File: config.mk
export PLATFORM = ihp-sg13g2
export DESIGN_NAME = inst_buffer_loadable
export DESIGN_NICKNAME = d
export VERILOG_FILES = /design/src/rtl/inst_buffer_loadable.sv
export SDC_FILE = /design/constraint.sdc
export NUM_CORES = 1
export LEC_CHECK = 0
export BUFFER_PORTS_ARGS = -buffer_cell sg13g2_buf_2
export CELL_PAD_IN_SITES_DETAIL_PLACEMENT = 2
export CELL_PAD_IN_SITES_GLOBAL_PLACEMENT = 2
export CORE_UTILIZATION = 51
export DETAILED_ROUTE_END_ITERATION = 10
export PLACE_DENSITY = 0.95
export RECOVER_POWER = 100
export SYNTH_ARGS = -nofsm -noshare
export SYNTH_HDL_FRONTEND = slang
export SYNTH_SLANG_ARGS = --single-unit
File: constraint.sdc
create_clock -name clk -period 3.9 [get_ports clk]
set_clock_uncertainty 0.05 [all_clocks]
set_input_delay 0.39 -clock clk [delete_from_list [all_inputs] [get_ports clk]]
set_output_delay 0.39 -clock clk [all_outputs]
set_load 0.05 [all_outputs]
File: src/rtl/inst_buffer_loadable.sv
// inst_buffer_loadable: writable per-PE instruction buffer with an internal PC, loop count and done pulse.
module inst_buffer_loadable #(
    parameter int addrLen = 5,
    parameter int dataLen = 32,
    parameter int iterLen = 16,
    parameter int peId    = 1
) (
    input  logic               clk,
    input  logic               reset,
    input  logic               ldValid,
    input  logic [dataLen-1:0] ldData,
    input  logic               ldLast,
    output logic               ldReady,
    input  logic               start,
    input  logic [iterLen-1:0] numIter,
    input  logic               noStall,
    output logic [dataLen-1:0] dataOut,
    output logic               instValid,
    output logic [addrLen-1:0] pc,
    output logic               busy,
    output logic               done,
    output logic [addrLen:0]   progLen
);
    localparam int DEPTH = 1 << addrLen;
    localparam logic [0:0] IDLE = 1'b0;
    localparam logic [0:0] RUN  = 1'b1;

    logic [dataLen-1:0] mem [DEPTH];
    logic [0:0]         state_q, state_d;
    logic [dataLen-1:0] data_q, data_d;
    logic               valid_q, valid_d;
    logic [addrLen-1:0] pc_q, pc_d;
    logic [addrLen-1:0] wr_ptr_q, wr_ptr_d;
    logic [iterLen-1:0] iter_q, iter_d;
    logic [addrLen:0]   prog_len_q, prog_len_d;
    logic               loaded_q, loaded_d;
    logic               done_q, done_d;
    logic               accept, last_beat, last_pc, go;

    assign ldReady   = state_q == IDLE;
    assign busy      = state_q == RUN;
    assign dataOut   = data_q;
    assign instValid = valid_q;
    assign pc        = pc_q;
    assign done      = done_q;
    assign progLen   = prog_len_q;

    assign accept    = ldValid && ldReady;
    // A full buffer closes the program so the pointer never wraps into address 0.
    assign last_beat = ldLast || (&wr_ptr_q);
    assign last_pc   = {1'b0, pc_q} == prog_len_q - 1'b1;
    assign go        = ldReady && start && !accept && loaded_q && (numIter != '0);

    always_comb begin
        state_d    = state_q;
        data_d     = data_q;
        valid_d    = valid_q;
        pc_d       = pc_q;
        wr_ptr_d   = wr_ptr_q;
        iter_d     = iter_q;
        prog_len_d = prog_len_q;
        loaded_d   = loaded_q;
        done_d     = 1'b0;
        if (accept) begin
            wr_ptr_d   = last_beat ? '0 : wr_ptr_q + 1'b1;
            prog_len_d = last_beat ? {1'b0, wr_ptr_q} + 1'b1 : prog_len_q;
            loaded_d   = loaded_q || last_beat;
        end
        if (go) begin
            state_d = RUN;
            pc_d    = '0;
            iter_d  = numIter;
        end
        if (noStall && state_q == IDLE) valid_d = 1'b0;
        if (noStall && state_q == RUN) begin
            data_d  = mem[pc_q];
            valid_d = 1'b1;
            pc_d    = last_pc ? '0 : pc_q + 1'b1;
            if (last_pc && iter_q > iterLen'(1)) iter_d = iter_q - 1'b1;
            if (last_pc && iter_q <= iterLen'(1)) begin
                done_d  = 1'b1;
                state_d = IDLE;
            end
        end
    end

    always_ff @(posedge clk) begin
        if (accept) mem[wr_ptr_q] <= ldData;
    end

    always_ff @(posedge clk or posedge reset) begin
        if (reset) begin
            state_q    <= IDLE;
            data_q     <= '0;
            valid_q    <= 1'b0;
            pc_q       <= '0;
            wr_ptr_q   <= '0;
            iter_q     <= '0;
            prog_len_q <= '0;
            loaded_q   <= 1'b0;
            done_q     <= 1'b0;
        end else begin
            state_q    <= state_d;
            data_q     <= data_d;
            valid_q    <= valid_d;
            pc_q       <= pc_d;
            wr_ptr_q   <= wr_ptr_d;
            iter_q     <= iter_d;
            prog_len_q <= prog_len_d;
            loaded_q   <= loaded_d;
            done_q     <= done_d;
        end
    end
endmodule
==> results of run 1 <==
[worst max path at each step]
stage	endpoint	slack [ns]	cells after the start
final	mem[0][27]	0.82	7
after global routing	mem[0][27]	0.71	7
after CTS	mem[0][23]	1.12	7
after detailed placement	mem[11][25]	1.09	7
after global placement	mem[11][19]	1.09	7
after floorplan	busy	2.06	1
[synthesized netlist by cell type (all sizes together)]
cell / n / share of area (%)
and2: 10 / 0.098
and4: 4 / 0.063
inv: 26 / 0.16
or2: 20 / 0.20
xnor2: 2 / 0.031
or3: 4 / 0.055
a221oi: 63 / 0.99
mux2: 1043 / 20
mux4: 216 / 8.9
nand2: 64 / 0.50
or4: 1 / 0.016
o21ai: 201 / 2.0
xor2: 5 / 0.078
nor2b: 9 / 0.088
a21oi: 24 / 0.24
nor4: 14 / 0.21
tiehi: 1 / 0.0078
nand3b: 12 / 0.16
nand2b: 145 / 1.4
a21o: 5 / 0.069
nor3: 15 / 0.16
buf: 435 / 4.7
nand3: 32 / 0.31
nor2: 54 / 0.43
dfrbpq: 1092 / 58
nand4: 23 / 0.27
a22oi: 55 / 0.64
and3: 4 / 0.055
[layout by cell type (no fill, tap or decap), types with 5 or more instances in the layout]
master	count
a21oi_1	24
nor2b_1	9
nand3_1	32
dfrbpq_1	1092
nand4_1	23
buf_1	554
inv_1	25
a22oi_1	55
a21o_1	5
nand2b_1	145
nor3_1	14
o21ai_1	201
nand2_1	64
buf_2	55
or2_1	20
nor4_1	10
mux2_1	1043
xor2_1	5
tiehi	1024
a221oi_1	63
mux4_1	216
buf_16	195
and2_1	10
nor2_1	54
nand3b_1	12
[area by class of cell]
| cell class | count | area, um^2 |
|---|---|---|
| Clock buffer | 195 | 8850 |
| Clock inverter | 1 | 10.9 |
| Fill cell | 9109 | 71200 |
| Inverter | 26 | 143 |
| Multi-Input combinational cell | 2025 | 34600 |
| Sequential cell | 1092 | 53500 |
| Tie cell | 1024 | 7430 |
| Timing Repair Buffer | 610 | 4530 |
[power breakdown]
part,internal [W],switching [W]
clock network,0.00728,0.00388
logic,0.00224,0.00304
registers,0.0154,0.000197
total,0.0249,0.00713
[metrics by stage]
| step | utilization (%) | setup slack, ns |
|---|---|---|
| 6_report | 60.5 | 0.818 |
| 5_1_grt | 60.5 | 0.712 |
| 4_1_cts | 60.6 | 1.12 |
| 3_5_place_dp | 55.7 | 1.09 |
| 3_3_place_gp | 55.7 | 1.09 |
| 2_1_floorplan | - | 2.06 |
[worst reg2reg max path: stages, from the launching register on]
cell,delay (ns)
dfrbpq_1,0.22
inv_1,0.09
nand2_1,0.20
nor2_1,0.26
nand2b_1,0.31
nor4_2,0.99
buf_1,0.55
mux2_1,0.29
[state kept, by name, summed over array words and instances (netlist names)]
name	cells
iter_q	16
wr_ptr_q	5
mem	1024
dataOut	32
pc	5
loaded_q	1
busy	1
progLen	6
done	1
instValid	1
[kinds of logic (layout without fill, tap and decap cells)]
kind of cell / after synthesis / count (layout)
simple gates: 411 / 411
other cells: 1 / 1024
compound gates: 348 / 348
buf+inv: 461 / 832
mux: 1259 / 1259
xor+xnor: 7 / 7
flops: 1092 / 1092
[layer usage]
layer | wire length, um | up-vias | GRT usage, % | share of wire, %
Metal1 | - | 15900 | - | -
Metal2 | 156000 | 19800 | 44.7 | 56
Metal3 | 104000 | 1840 | 21.8 | 37
Metal4 | 19600 | 27 | 2.08 | 7.0
Metal5 | 147 | - | 0.00158 | 0.053
==> impl_results.md, run 1 <==
* Final nets at 5019
* Vias in the first global route at 38500
* Avg Synthesized Cell Area at 25.9 um^2
* CP Cell Sequence: inv_1 > nand2_1 > nor2_1 > nand2b_1 > nor4_2 > buf_1 > mux2_1
* N_diodes at 0
* CTS Buf Count at 186
* Worst setup EP type: flip-flop
* Crit Path Max Fanout at 8
* Initial antenna violation count at 1
* Largest family of logic cells by synthesized area: multiplexers
* Post-synth cell types at 36
* Tcrit/Tclk final at 79.0%
* Post-CTS Resized at 0
* Fin area at 0.109 mm^2
* Post-synthesis simple-gate area fraction at 4.04%
* CTS tree: built
* Mapped Area at 0.0926 mm^2
* Aggregate routed wire length at 279 mm
* Reg2Reg Capture Point: mem[0][27]
* Tot GR Track Use at 16.5%
* Worst slew margin at 45.7%
* Worst Hold Class: input port to flip-flop
* Outcome: finished with violations
* PnR Total Power at 0.0321 W
* Die W at 461 um
* Critical path's top delay family: simple AND/OR/NAND/NOR gates
* Crit path largest cell delay at 0.98 ns
* Hold path start: numIter[8]
* Worst Setup SP: busy
* Post-DP Area at 0.100 mm^2
* Hold Path End: iter_q[8]
* Violated checks: max-fanout violations
* Largest net degree at the start of global routing at 17
* Critical R2R Launch: busy
* Xor/xnor cell area share of the yosys netlist at 0.110%
* Startpoint types: flip-flop
* Post-Syn Instances at 3579
* Residual DRC at 0
* Final non-filler cell total at 4973
* Slowest CP cell: nor4_2
* Reg2Reg Depth at 7
* Die height at 461 um
* Initial Util at 51.4%
* Tapcell count at 0
* Hold WS at 0.133 ns
* WHS Path Cells at 3
* Pins Over Slew Limit at 0
* Worst slew pin tran at 1.36 ns
* Setup TNS Final at 0 ns
* Die ar. at 0.213 mm^2
* Post-layout min period at 3.08 ns
* Worst-Skew Late Latency at 0.43 ns
* Area Overhead vs Synth at 17.7%
* Global route total overflow at 0
* Post-synthesis mux area share at 29.3%
* Post-DRT Antenna Nets at 0
* H-tree depth at 5
* Routed len/inst at 56.2 um
* Maximum VDD drop at 9.00 mV
* Share of post-route cells with drive strength above 1 at 5.19%
* Ys Warns at 1
* Via count at 37600
* Buffers on Ports at 100
* Hold_buf cts at 0
* Clock slew at reported path FFs at 0.03 ns
* Max cap viols at 0
* I/O pin count at 101
* Yosys reg bits at 1092
* Post-DP HPWL at 174 mm
* Hold Violations, Final at 0
* RSZ-0062 raised after global routing: no
* First-pass GRT wire length at 390 mm
* Arr. time, crit path at 3.31 ns
* CTS Sinks at 1092
* Site Rows at 112
* Clk root buf: buf_16
* Final setup fails at 0
* Static Leak at 5150 nW
* Critical Path RT at 4.12 ns
* Pwr dens at 294 mW/mm^2
* FMAX at 0.324 GHz
* Sequential fraction of the synthesis area at 57.7%
* Drt pass-1 iters at 5
* Post-Place Cells at 4777
* Longest Clk Path Bufs at 4
* Reg-to-reg setup timing slack at 0.82 ns
* Total core area at 0.180 mm^2
* Drt initial violations at 3650
* Max-fanout violation count at 1
* Compound-Gate Fraction of Synth Area at 3.90%
* Kind of critical path: flip-flop to flip-flop
* Setup bufs post-CTS at 0
* Via density at 7.55
* GPL Wtd Cong at 0.485
* CP bufs+invs at 2
Power figures use the tool's default switching activity.
==> run 2, diff against run 1 <==
--- a/config.mk
+++ b/config.mk
@@ -8,9 +8,9 @@
 export BUFFER_PORTS_ARGS = -buffer_cell sg13g2_buf_2
 export CELL_PAD_IN_SITES_DETAIL_PLACEMENT = 2
 export CELL_PAD_IN_SITES_GLOBAL_PLACEMENT = 2
-export CORE_UTILIZATION = 51
+export CORE_UTILIZATION = 43
 export DETAILED_ROUTE_END_ITERATION = 10
-export PLACE_DENSITY = 0.95
+export PLACE_DENSITY = 0.88
 export RECOVER_POWER = 100
 export SYNTH_ARGS = -nofsm -noshare
 export SYNTH_HDL_FRONTEND = slang
==> constraint.sdc (replaced) <==
create_clock -name clk -period 2.65 [get_ports clk]
set_clock_uncertainty 0.05 [all_clocks]
set_input_delay 0.265 -clock clk [delete_from_list [all_inputs] [get_ports clk]]
set_output_delay 0.265 -clock clk [all_outputs]
set_load 0.05 [all_outputs]
==> impl_results.md, run 2 (synthesized netlist as in run 1, its figures left out) <==
* Static Leak at 7180 nW (was 5150 nW)
* GPL Wtd Cong at 0.476 (was 0.485)
* Core Util, Final at 51.6% (was 60.5%)
* Clk root buf: buf_16 (unchanged)
* Drt initial violations at 2171 (was 3650)
* Via density at 6.83 (was 7.55)
* Max-fanout violation count at 1 (unchanged)
* Violated checks: max-fanout violations (unchanged)
* Post-CTS Resized at 0 (unchanged)
* CTS tree: built (unchanged)
* Pwr dens at 425 mW/mm^2 (was 294 mW/mm^2)
* Buffers on Ports at 100 (unchanged)
* Sw Ratio at 21.5% (was 22.2%)
* Global route total overflow at 0 (unchanged)
* Tapcell count at 0 (unchanged)
* Residual DRC at 0 (unchanged)
* Clock Power Share at 34.7% (was 34.8%)
* Die ar. at 0.249 mm^2 (was 0.213 mm^2)
* Outcome: finished with violations (unchanged)
* Critical path's top delay family: buffers and inverters (was simple AND/OR/NAND/NOR gates)
* Register share of total power at 49.0% (was 48.7%)
* Worst setup EP type: flip-flop (unchanged)
* Metal2 wire length at 136 mm (was 156 mm)
* FMAX at 0.403 GHz (was 0.324 GHz)
* H-tree depth at 5 (unchanged)
* Sw power at 0.0101 W (was 0.00713 W)
* Clock slew at reported path FFs at 0.03 ns (about the same)
* Final setup fails at 0 (unchanged)
* WHS Path Cells at 2 (was 3)
* CTS Sinks at 1092 (unchanged)
* Max cap viols at 0 (unchanged)
* Worst path most repeated cell: buf_1
* Die height at 499 um (was 461 um)
* Int Power at 0.0368 W (was 0.0249 W)
* Post-layout min period at 2.48 ns (was 3.08 ns)
* Setup WS pre-CTS at 0.325 ns (was 1.09 ns)
* Slowest CP cell: dfrbpq_1 (was nor4_2)
* Critical Path RT at 2.89 ns (was 4.12 ns)
* N_diodes at 0 (unchanged)
* Metal3 routed WL at 97.3 mm (was 104 mm)
* Number of flip-flops in the largest register at 1024 (unchanged)
* Crit Path Max Fanout at 8 (unchanged)
* Tot GR Track Use at 12.3% (was 16.5%)
* Area Overhead vs Synth at 19.0% (was 17.7%)
* Via count at 34500 (was 37600)
* Setup TNS Final at 0 ns (unchanged)
* Stages on worst setup path at 8 (was 7)
* Worst-Skew Late Latency at 0.42 ns (was 0.43 ns)
* Commonest non-fill, non-tap cell in the layout: dfrbpq_1 (unchanged)
* Worst slew pin tran at 0.609 ns (was 1.36 ns)
* Aggregate routed wire length at 243 mm (was 279 mm)
* First-pass GRT wire length at 346 mm (was 390 mm)
* Worst Hold Class: input port to flip-flop (unchanged)
* Share of post-route cells with drive strength above 1 at 6.14% (was 5.19%)
* Startpoint types: flip-flop (unchanged)
* Site Rows at 122 (was 112)
* Routed len/inst at 48.0 um (was 56.2 um)
* Die W at 499 um (was 461 um)
* Longest Clk Path Bufs at 4 (unchanged)
* Final worst setup slack at 0.170 ns (was 0.818 ns)
* Hold_buf cts at 44 (was 0)
* Top Layer Used: Metal5 (unchanged)
* Hold Violations, Final at 0 (unchanged)
* Worst slew margin at 75.7% (was 45.7%)
* Largest net degree at the start of global routing at 17 (unchanged)
* Hold WS at 0.0896 ns (was 0.133 ns)
* Drt pass-1 iters at 5 (unchanged)
* I/O pin count at 101 (unchanged)
* CP Cell Sequence: buf_1 > buf_1 > buf_2 > buf_1 > o21ai_1 > a221oi_1 > a22oi_1 > o21ai_1 (was inv_1 > nand2_1 > nor2_1 > nand2b_1 > nor4_2 > buf_1 > mux2_1)
* Post-DP HPWL at 163 mm (was 174 mm)
* Final nets at 5098 (was 5019)
* Initial Util at 43.3% (was 51.4%)
* Comb pwr share at 16.3% (was 16.5%)
* Vias in the first global route at 37000 (was 38500)
* Commonest cells after routing, fill and taps aside: dfrbpq_1 (1092), mux2_1 (1043), tiehi (1024) (unchanged)
* Crit path largest cell delay at 0.41 ns (was 0.98 ns)
* Metal4 wire length at 8.85 mm (was 19.6 mm)
* Maximum VDD drop at 18.9 mV (was 9.00 mV)
* PnR Total Power at 0.0469 W (was 0.0321 W)
* Setup bufs post-CTS at 0 (unchanged)
* Kind of critical path: flip-flop to flip-flop (unchanged)
* Largest register by flop count: mem (unchanged)
* Initial antenna violation count at 4 (was 1)
* Pins Over Slew Limit at 0 (unchanged)
* Reg2Reg Depth at 8 (was 7)
* Post-DRT Antenna Nets at 0 (unchanged)
* CTS Buf Count at 186 (unchanged)
* CP bufs+invs at 4 (was 2)
* Total core area at 0.214 mm^2 (was 0.180 mm^2)
* RSZ-0062 raised after global routing: no (unchanged)
* Tcrit/Tclk final at 93.6% (was 79.0%)
* Arr. time, crit path at 2.72 ns (was 3.31 ns)
==> run 2: stage by stage <==
stage,cell area (um^2),cells
final,110000,5052
after global routing,110000,5052
after CTS,111000,5052
after detailed placement,101000,4812
after global placement,101000,4812
after floorplan,100000,4602
==> run 2: worst paths after layout <==
kind / start / endpoint / slack, ns
max: pc[0] / dataOut[8] / 0.17
min: ldData[6] / mem[16][6] / 0.09
max reg2reg: pc[0] / dataOut[8] / 0.17
min reg2reg: mem[31][13] / mem[31][13] / 0.27
max in group asynchronous: reset / dataOut[20] / 1.46
min in group asynchronous: reset / pc[4] / 0.45
==> run 2: power groups by stage <==
stage | sequential, W | clock, W | combinational, W
global placement | 0.0231 | 0 | 0.00719
detailed placement | 0.0232 | 0 | 0.00732
global route | 0.0230 | 0.0168 | 0.00798
CTS | 0.0230 | 0.0162 | 0.00754
finish | 0.0230 | 0.0163 | 0.00763
floorplan | 0.0233 | 0 | 0.00505
==> run 2: routing by layer <==
metal | vias up | global-route usage, %
Metal1 | 16100 | -
Metal2 | 17500 | 32.2
Metal3 | 922 | 17.8
Metal4 | 20 | 0.650
Metal5 | - | 0
==> run 2: final cells by class <==
type                    instances  area (um^2)
clock inverters                 1         10.9
inverters                      26          143
flip-flops and latches       1092        53500
multi-input cells            2025        34600
clock buffers                 195         8850
fillers                     11700       104000
repair buffers                689         5720
tie cells                    1024         7430
